===== src/rtl/reg_write_arbiter_pkg.sv =====
// Shared types for the two-requester register write arbiter: FSM states,
// requester indices and the round-robin winner pick.
package reg_write_arbiter_pkg;

  typedef enum logic [1:0] {
    IDLE  = 2'd0,
    GRANT = 2'd1,
    WRITE = 2'd2,
    ACK   = 2'd3
  } state_t;

  localparam logic REQ0 = 1'b0;
  localparam logic REQ1 = 1'b1;

  // On a tie the requester that did not complete the last write wins.
  function automatic logic pick_winner(input logic req0, input logic req1, input logic last);
    if (req0 && req1) return ~last;
    return req1 ? REQ1 : REQ0;
  endfunction

endpackage


===== src/rtl/reg_write_arbiter_if.sv =====
// Request/grant/ack bundle between the two writers and the arbiter.
interface reg_write_arbiter_if #(parameter int WIDTH = 8);
  logic             req0, req1;
  logic [WIDTH-1:0] d0, d1;
  logic             gnt0, gnt1;
  logic             ack0, ack1;
  logic             busy;
  logic [WIDTH-1:0] Q, Qr;

  modport slave  (input  req0, req1, d0, d1,
                  output gnt0, gnt1, ack0, ack1, busy, Q, Qr);
  modport master (output req0, req1, d0, d1,
                  input  gnt0, gnt1, ack0, ack1, busy, Q, Qr);
endinterface


===== src/rtl/reg_write_arbiter_dff_reg.sv =====
// WIDTH-bit load-enabled register with async active-low clear and a
// complemented output.
module dff_reg #(
  parameter int WIDTH = 8
) (
  input  logic             clk,
  input  logic             rst_n,
  input  logic             i_load,
  input  logic [WIDTH-1:0] i_d,
  output logic [WIDTH-1:0] o_q,
  output logic [WIDTH-1:0] o_qr
);

  logic [WIDTH-1:0] r_q;

  always_ff @(posedge clk or negedge rst_n) begin
    if (!rst_n)      r_q <= '0;
    else if (i_load) r_q <= i_d;
  end

  assign o_q  = r_q;
  assign o_qr = ~r_q;

endmodule


===== src/rtl/reg_write_arbiter.sv =====
// Two-requester write arbiter: IDLE->GRANT->WRITE->ACK handshake in front of
// one shared register, alternating between requesters on a tie.
module reg_write_arbiter
  import reg_write_arbiter_pkg::*;
#(
  parameter int WIDTH = 8
) (
  input  logic               clk,
  input  logic               r,
  reg_write_arbiter_if.slave bus
);

  state_t           r_state;
  logic             r_owner, r_last;
  logic             r_gnt0, r_gnt1, r_ack0, r_ack1, r_busy;
  logic             w_req_own, w_winner, w_load;
  logic [WIDTH-1:0] w_d, w_q, w_qr;

  assign w_req_own = (r_owner == REQ1) ? bus.req1 : bus.req0;
  assign w_d       = (r_owner == REQ1) ? bus.d1   : bus.d0;
  assign w_winner  = pick_winner(bus.req0, bus.req1, r_last);
  // The register loads only when the owner is still requesting at WRITE exit.
  assign w_load    = (r_state == WRITE) && w_req_own;

  always_ff @(posedge clk or negedge r) begin
    if (!r) begin
      r_state <= IDLE;
      r_owner <= REQ0;
      r_last  <= REQ1;
      r_gnt0  <= 1'b0;
      r_gnt1  <= 1'b0;
      r_ack0  <= 1'b0;
      r_ack1  <= 1'b0;
      r_busy  <= 1'b0;
    end else begin
      case (r_state)
        IDLE: begin
          if (bus.req0 || bus.req1) begin
            r_state <= GRANT;
            r_owner <= w_winner;
            r_gnt0  <= (w_winner == REQ0);
            r_gnt1  <= (w_winner == REQ1);
            r_busy  <= 1'b1;
          end
        end
        GRANT: begin
          if (w_req_own) begin
            r_state <= WRITE;
          end else begin
            r_state <= IDLE;
            r_gnt0  <= 1'b0;
            r_gnt1  <= 1'b0;
            r_busy  <= 1'b0;
          end
        end
        WRITE: begin
          r_gnt0 <= 1'b0;
          r_gnt1 <= 1'b0;
          if (w_req_own) begin
            r_state <= ACK;
            r_last  <= r_owner;
            r_ack0  <= (r_owner == REQ0);
            r_ack1  <= (r_owner == REQ1);
          end else begin
            r_state <= IDLE;
            r_busy  <= 1'b0;
          end
        end
        ACK: begin
          if (!w_req_own) begin
            r_state <= IDLE;
            r_ack0  <= 1'b0;
            r_ack1  <= 1'b0;
            r_busy  <= 1'b0;
          end
        end
        default: begin
          r_state <= IDLE;
          r_gnt0  <= 1'b0;
          r_gnt1  <= 1'b0;
          r_ack0  <= 1'b0;
          r_ack1  <= 1'b0;
          r_busy  <= 1'b0;
        end
      endcase
    end
  end

  dff_reg #(.WIDTH(WIDTH)) u_q (
    .clk    (clk),
    .rst_n  (r),
    .i_load (w_load),
    .i_d    (w_d),
    .o_q    (w_q),
    .o_qr   (w_qr)
  );

  assign bus.gnt0 = r_gnt0;
  assign bus.gnt1 = r_gnt1;
  assign bus.ack0 = r_ack0;
  assign bus.ack1 = r_ack1;
  assign bus.busy = r_busy;
  assign bus.Q    = w_q;
  assign bus.Qr   = w_qr;

endmodule


===== src/flat_wrapper.sv =====
// flat-port wrapper written by rule: the top's interface ports become plain ports
module reg_write_arbiter_flat import reg_write_arbiter_pkg::*;
#(
  parameter int WIDTH = 8
)
  (clk, r, bus_req0, bus_req1, bus_d0, bus_d1, bus_gnt0, bus_gnt1, bus_ack0, bus_ack1, bus_busy, bus_Q, bus_Qr);
  reg_write_arbiter_if #(.WIDTH(WIDTH)) bus_i ();
  input  logic clk;
  input  logic r;
  input wire logic [$bits(bus_i.req0)-1:0] bus_req0;
  input wire logic [$bits(bus_i.req1)-1:0] bus_req1;
  input wire logic [$bits(bus_i.d0)-1:0] bus_d0;
  input wire logic [$bits(bus_i.d1)-1:0] bus_d1;
  output wire logic [$bits(bus_i.gnt0)-1:0] bus_gnt0;
  output wire logic [$bits(bus_i.gnt1)-1:0] bus_gnt1;
  output wire logic [$bits(bus_i.ack0)-1:0] bus_ack0;
  output wire logic [$bits(bus_i.ack1)-1:0] bus_ack1;
  output wire logic [$bits(bus_i.busy)-1:0] bus_busy;
  output wire logic [$bits(bus_i.Q)-1:0] bus_Q;
  output wire logic [$bits(bus_i.Qr)-1:0] bus_Qr;
  assign bus_i.req0 = bus_req0;
  assign bus_i.req1 = bus_req1;
  assign bus_i.d0 = bus_d0;
  assign bus_i.d1 = bus_d1;
  assign bus_gnt0 = bus_i.gnt0;
  assign bus_gnt1 = bus_i.gnt1;
  assign bus_ack0 = bus_i.ack0;
  assign bus_ack1 = bus_i.ack1;
  assign bus_busy = bus_i.busy;
  assign bus_Q = bus_i.Q;
  assign bus_Qr = bus_i.Qr;
  reg_write_arbiter #(.WIDTH(WIDTH)) u_core (.clk(clk), .r(r), .bus(bus_i));
endmodule

===== config.mk =====
export PLATFORM = ihp-sg13g2
export DESIGN_NAME = reg_write_arbiter_flat
export DESIGN_NICKNAME = d
export VERILOG_FILES = /design/src/rtl/reg_write_arbiter_pkg.sv /design/src/rtl/reg_write_arbiter_if.sv /design/src/rtl/reg_write_arbiter_dff_reg.sv /design/src/rtl/reg_write_arbiter.sv /design/src/flat_wrapper.sv
export SDC_FILE = /design/constraint.sdc
export NUM_CORES = 1
export LEC_CHECK = 0
export ABC_CLOCK_PERIOD_IN_PS = 2000
export BUFFER_PORTS_ARGS = -buffer_cell sg13g2_buf_2
export CORE_UTILIZATION = 35
export DETAILED_ROUTE_END_ITERATION = 10
export PLACE_DENSITY = 0.57
export SYNTH_ARGS = -nofsm -noshare
export SYNTH_HDL_FRONTEND = slang
export SYNTH_SLANG_ARGS = --single-unit

===== constraint.sdc =====
create_clock -name clk -period 2 [get_ports clk]
set_input_delay 0.2 -clock clk [delete_from_list [all_inputs] [get_ports clk]]
set_output_delay 0.2 -clock clk [all_outputs]
set_load 0.01 [all_outputs]

==> results by group, run 1 <==
Setup path
  • Critical Path End Type: register
  • Crit-path slowest cell: dfrbpq_1
  • Arrival @ worst endpoint: roughly 1.2 ns
  • Reg2reg setup slack: between 0.8 and 0.9 ns
  • Worst setup path class: register to register
  • Crit-path max cell delay: roughly 0.26 ns
  • WP data required: 2.08 ns
  • Cell mode on critical path: buf_1
  • Crit start category: register
  • Critical Path Fanout Max: 8
  • R2R depth: 6
  • Worst r2r src: u_core.r_state[1]$_DFFE_PN0P_
  • FF-to-FF End: u_core.u_q.o_q[6]$_DFFE_PN0P_
  • Crit-path cells: nor2b_1, nand2_2, buf_1, buf_1, nor2_1, a21oi_1

Cells and area
  • Multi-input logic area: between 600 and 700 sq um
  • Area grow syn2layout: 23.4%
  • Most common cell after layout, fill and taps aside: buf_2
  • Fillcell total: between 200 and 300
  • Final nets: 170
  • Most frequent cells in the layout: buf_2, dfrbpq_1, inv_1
  • Antenna diode count: 0
  • Sequential Area: ~830 sq um
  • Post-Layout Cell Count: roughly 150
  • Share of cells above drive strength 1: between 30% and 40%

Synth
  • Synth area leader: dfrbpq_1
  • Yosys cell types: 20
  • Yosys top cell area share: 50.2%
  • Synth area leaders: dfrbpq_1, mux2_1, a21oi_1
  • Synthesized flop and latch total: 17
  • Synth warn: 1
  • Register area share after synthesis: between 50% and 60%
  • Synth Cell Area: roughly 1700 sq um
  • Mapped Cells: 100
  • Syn Area/Cell: about 17 sq um
  • Syn Nets: 120

Global route
  • Metal2 Use GR: around 12%
  • Initial antenna violation count: 0
  • Vias in the first global route: approximately 850
  • Metal4 Usage GRT: 0%
  • Grt ovf: 0
  • Largest net degree at the start of global routing: 9
  • Metal3 Use GR: under 10%
  • First-pass GRT wire length: between 5 and 6 mm
  • Gr usage total: under 10%
  • Layer carrying the most global-route usage: Metal2

Clock network
  • CTS sink count: 17
  • Postcts setup bufs: 0
  • H-tree Lvls: 2
  • Maximum clock insertion buffer count: 2
  • Later-pin clock latency in the skew report: approximately 0.20 ns
  • CTS-repair resized insts: 0
  • CTS Buf Count: 5
  • CTS tree: built
  • Clock-pin slew on the worst setup and hold paths: 0.06 ns
  • CTS hold repair buffers: 0
  • Root buf cell: buf_2

Timing
  • Unrepaired setup endpoints after global routing: false
  • Fin. Hold Viols: 0
  • Max-fanout violation count: 0
  • Final setup fails: 0
  • Min Hold Slack: ~0.24 ns
  • Fmax: just under 0.9 GHz
  • Setup TNS: 0 ns
  • Fin crit share: a little under three fifths
  • Period minus WS final: roughly 1.1 ns
  • Worst slew margin: ~92%
  • Max Transition Viols Final: 0
  • Clock Skew: 0.00608 ns
  • Worst-margin pin slew: ~0.20 ns

Route
  • Via count: 809
  • Remaining antenna violation count: 0
  • Initial DRC Count: between 50 and 60
  • Remaining DRCs: 0
  • WL final: roughly 3.5 mm
  • Vias per Instance: 5.36
  • WL/cell: approximately 23 um
  • 1st-pass router iterations: 4

Floorplan
  • Tapcell Cnt: 0
  • Die Footprint: between 10000 and 15000 sq um
  • Die H: between 100 and 150 um
  • I/O pin total: 41
  • Placement row count: 17
  • Initial Util: a little under two fifths
  • Die W: 104 um
  • Core box area: 4380 sq um

Power
  • Leak: 155 nW
  • Power per cell area: around 670 nW/um^2
  • Worst VDD drop: between 0.004 and 0.005 V
  • Pwr Total: ~1.4 mW

Placement
  • Final HPWL DP: approximately 2.9 mm
  • Cells after DPL: around 140
  • Input/output buffers: 40
  • Routability Congestion: 0.471

Worst hold path
  • Min-delay worst type: input pin to asynchronous set/reset pin

Status
  • Status: finished clean

Flow run
  • Max Cap Viol: 0
==> Yosys cell counts <==
cell type / count
a21oi_1: 13
a21o_1: 2
buf_2: 2
o21ai_1: 13
nand2b_1: 1
inv_1: 12
mux2_2: 1
or2_1: 2
nor2_1: 11
dfrbpq_1: 17
and3_1: 1
and2_1: 2
buf_16: 1
buf_8: 1
nor2b_1: 3
buf_1: 1
a22oi_1: 2
nand2_1: 6
mux2_1: 8
nand2_2: 1
==> kinds of logic after synthesis <==
kind of cell / count (synthesis) / share of synthesized area (%)
flops: 17 / 50.2
simple gates: 27 / 13.2
buf+inv: 17 / 9.62
mux: 9 / 9.95
compound gates: 30 / 17.0
==> sequential cells by signal, indices dropped and copies added, names as in the netlist <==
signal           flops
u_core.u_q.o_q       8
u_core.r_last        1
u_core.r_owner       1
u_core.r_state       2
u_core.bus.ack0      1
u_core.bus.busy      1
u_core.bus.ack1      1
u_core.bus.gnt0      1
u_core.bus.gnt1      1
==> layout make-up <==
cell class / instances / share of cell area [%]
Clock buffer: 5 / 2.21
Clock inverter: 3 / 0.797
Inverter: 12 / 3.19
Multi-Input combinational cell: 66 / 32.6
Sequential cell: 17 / 40.7
Timing Repair Buffer: 48 / 20.5
==> report_power, final <==
part | internal [mW] | switching [mW]
combinational | 0.250 | 0.270
sequential | 0.659 | 0.0674
clock | 0.0541 | 0.0808
total | 0.963 | 0.418
==> stage by stage <==
stage,worst slack [ns],instance area (sq um),util [%]
floorplan,1.14,1660,-
global placement,0.921,1990,45.4
detailed placement,0.885,1990,45.4
CTS,0.862,2050,46.8
global route,0.755,2050,46.8
finish,0.872,2050,46.8
==> worst max-delay path, delay by kind of cell (launching register included) <==
family,cells,cell delay (ns)
compound gates,1,0.04
simple gates,3,0.42
buf+inv,2,0.29
flops,1,0.26
==> worst max path at each step <==
stage	from	end	cells past startpoint
3_3_place_gp	u_core.r_state[1]$_DFFE_PN0P_	u_core.u_q.o_q[5]$_DFFE_PN0P_	6
3_5_place_dp	u_core.r_state[1]$_DFFE_PN0P_	u_core.u_q.o_q[6]$_DFFE_PN0P_	6
2_1_floorplan	u_core.r_owner$_DFFE_PN0P_	u_core.r_last$_DFFE_PN1P_	6
4_1_cts	u_core.r_state[1]$_DFFE_PN0P_	u_core.u_q.o_q[6]$_DFFE_PN0P_	6
6_report	u_core.r_state[1]$_DFFE_PN0P_	u_core.u_q.o_q[6]$_DFFE_PN0P_	6
5_1_grt	u_core.r_state[1]$_DFFE_PN0P_	u_core.u_q.o_q[6]$_DFFE_PN0P_	6
==> routing by layer <==
layer,routed length [um],up-vias
Metal1,-,446
Metal2,1830,361
Metal3,1670,2
Metal4,5,0
Metal5,0,-
Note: power is estimated with default switching activity, not from simulation.
==> run 2, diff against run 1 <==
--- a/config.mk
+++ b/config.mk
@@ -5,11 +5,11 @@
 export SDC_FILE = /design/constraint.sdc
 export NUM_CORES = 1
 export LEC_CHECK = 0
-export ABC_CLOCK_PERIOD_IN_PS = 2000
+export ABC_CLOCK_PERIOD_IN_PS = 900
 export BUFFER_PORTS_ARGS = -buffer_cell sg13g2_buf_2
 export CORE_UTILIZATION = 35
 export DETAILED_ROUTE_END_ITERATION = 10
-export PLACE_DENSITY = 0.57
+export PLACE_DENSITY = 0.6
 export SYNTH_ARGS = -nofsm -noshare
 export SYNTH_HDL_FRONTEND = slang
 export SYNTH_SLANG_ARGS = --single-unit
==> constraint.sdc (replaced) <==
create_clock -name clk -period 0.9 [get_ports clk]
set_input_delay 0.09 -clock clk [delete_from_list [all_inputs] [get_ports clk]]
set_output_delay 0.09 -clock clk [all_outputs]
set_load 0.01 [all_outputs]
==> run 2 against run 1 <==
Net effect: non-clock buffer count up 3; via count shrank 1.9%; first-iteration DRC count decreased by 19%; clock power increased by 110%; clock skew grew 0.0026 ns; worst setup slack worse by 0.78 ns; count of clock-buffer cells in the layout unchanged; core utilization grew 0.83 points; critical endpoint is now u_core.u_q.o_q[2]$_DFFE_PN0P_.
==> results by group, run 2 (same netlist as run 1, synthesis figures left out) <==
Floorplan
  • Die H: about 100 um
  • Core box area: approximately 4400 sq um
  • Initial Util: a little under two fifths
  • Placement row count: 17
  • I/O pin total: 41
  • Die Footprint: 10800 sq um
  • Die W: around 100 um
  • Tapcell Cnt: 0

Timing
  • Fin. Hold Viols: 0
  • Clock Skew: 0.00868 ns
  • Setup TNS: 0 ns
  • Final setup fails: 0
  • Unrepaired setup endpoints after global routing: false
  • Min Hold Slack: 0.135 ns
  • Fmax: 1.24 GHz
  • Fin crit share: 89.5%
  • Period minus WS final: 0.806 ns
  • Worst slew margin: about 94%
  • Worst-margin pin slew: between 0.15 and 0.2 ns
  • Max-fanout violation count: 0
  • Max Transition Viols Final: 0

Setup path
  • Critical Path End Type: register
  • Critical Path Fanout Max: 6
  • Arrival @ worst endpoint: approximately 0.87 ns
  • Crit start category: register
  • Worst setup path class: register to register
  • Critical Path Source: u_core.r_owner$_DFFE_PN0P_
  • Worst r2r src: u_core.r_owner$_DFFE_PN0P_
  • WP data required: approximately 0.96 ns

Placement
  • Final HPWL DP: 2.87 mm
  • Dpl cell area: 2010 sq um
  • Input/output buffers: 40
  • Cells after DPL: about 150
  • Routability Congestion: ~0.47

Route
  • Remaining antenna violation count: 0
  • Remaining DRCs: 0
  • WL final: about 3.5 mm
  • Via count: 794
  • 1st-pass router iterations: 4
  • Initial DRC Count: between 40 and 50
  • WL/cell: 22.4 um
  • Vias per Instance: about 5.2
  • Metal4 wire length: roughly 17 um
  • Metal3 WL: roughly 1.5 mm
  • Wl on Metal2: 1.96 mm

Status
  • Status: finished clean

Cells and area
  • Area grow syn2layout: 25.6%
  • Post-Layout Cell Count: 154
  • Number of flip-flops in the largest register: 8
  • Final instance area: 2080 sq um
  • Fillcell total: 288
  • Most frequent cells in the layout: buf_2, dfrbpq_1, inv_1
  • Share of cells above drive strength 1: between 30% and 40%
  • Antenna diode count: 0
  • Most common cell after layout, fill and taps aside: buf_2
  • Final nets: approximately 170

Clock network
  • Later-pin clock latency in the skew report: 0.19 ns
  • CTS Buf Count: 5
  • Clock-pin slew on the worst setup and hold paths: ~0.06 ns
  • Maximum clock insertion buffer count: 2
  • H-tree Lvls: 2
  • CTS sink count: 17
  • CTS tree: built
  • Root buf cell: buf_2
  • Postcts setup bufs: 0

Global route
  • Largest net degree at the start of global routing: 9
  • First-pass GRT wire length: ~5.6 mm
  • Initial antenna violation count: 0
  • Vias in the first global route: a little under 900
  • Grt ovf: 0
  • Gr usage total: just under 5%

Power
  • Worst VDD drop: roughly 0.010 V
  • Power per cell area: between 1000 and 1500 nW/um^2
  • Leak: about 150 nW

Worst hold path
  • Min-delay worst type: input pin to asynchronous set/reset pin

Flow run
  • Max Cap Viol: 0
==> run 2: what timing repair did <==
| item | CTS | global route |
|---|---|---|
| endpoints found under the setup margin | 0 | 10 |
| endpoints found under the hold margin | 0 | 0 |
| hold buffers | 0 | 0 |
| gates resized for setup | 0 | 5 |
==> run 2: path summary, 6_finish.rpt <==
path	end	slack, ns	cells after the start
max	u_core.u_q.o_q[2]$_DFFE_PN0P_	0.09	5
min	u_core.bus.gnt1$_DFFE_PN0P_	0.14	1
max reg2reg	u_core.u_q.o_q[2]$_DFFE_PN0P_	0.09	5
min reg2reg	u_core.r_last$_DFFE_PN1P_	0.30	2
max in group asynchronous	u_core.u_q.o_q[6]$_DFFE_PN0P_	0.55	2
min in group clk	u_core.r_owner$_DFFE_PN0P_	0.15	3
==> run 2: critical path, stage by stage (launching register included) <==
cell and delay [ns]:
dfrbpq_1 0.22, mux2_2 0.21, nand2_2 0.04, buf_2 0.10
nor2_1 0.04, a21oi_1 0.06
==> run 2: final cells by class <==
cell class / count / area (sq um) / area share (%)
clock buffer: 5 / 45.4 / 2.18
clock inverter: 3 / 16.3 / 0.783
inverter: 12 / 65.3 / 3.13
multi-input combinational: 66 / 671 / 32.2
sequential: 17 / 833 / 39.9
timing repair buffer: 51 / 454 / 21.8
==> run 2: metal layers <==
layer	up-vias	share of wire [%]	global-route usage, %
Metal3	3	43	7.57
Metal2	342	57	12.5
Metal4	0	0.49	0
Metal5	-	0	0
Metal1	449	-	-
==> run 2: power breakdown <==
group	internal, mW	switching (mW)
clock	0.120	0.167
combinational	0.593	0.633
sequential	1.47	0.120
total	2.18	0.920
==> run 2: metrics by stage <==
| step | utilization [%] | worst slack [ns] | power [mW] |
|---|---|---|---|
| detailed placement | 45.9 | 0.0704 | 2.83 |
| floorplan | - | 0.0443 | 2.42 |
| global route | 47.6 | 0.0136 | 3.34 |
| finish | 47.6 | 0.0943 | 3.10 |
| CTS | 47.3 | 0.0402 | 3.12 |
| global placement | 45.9 | 0.0839 | 2.80 |
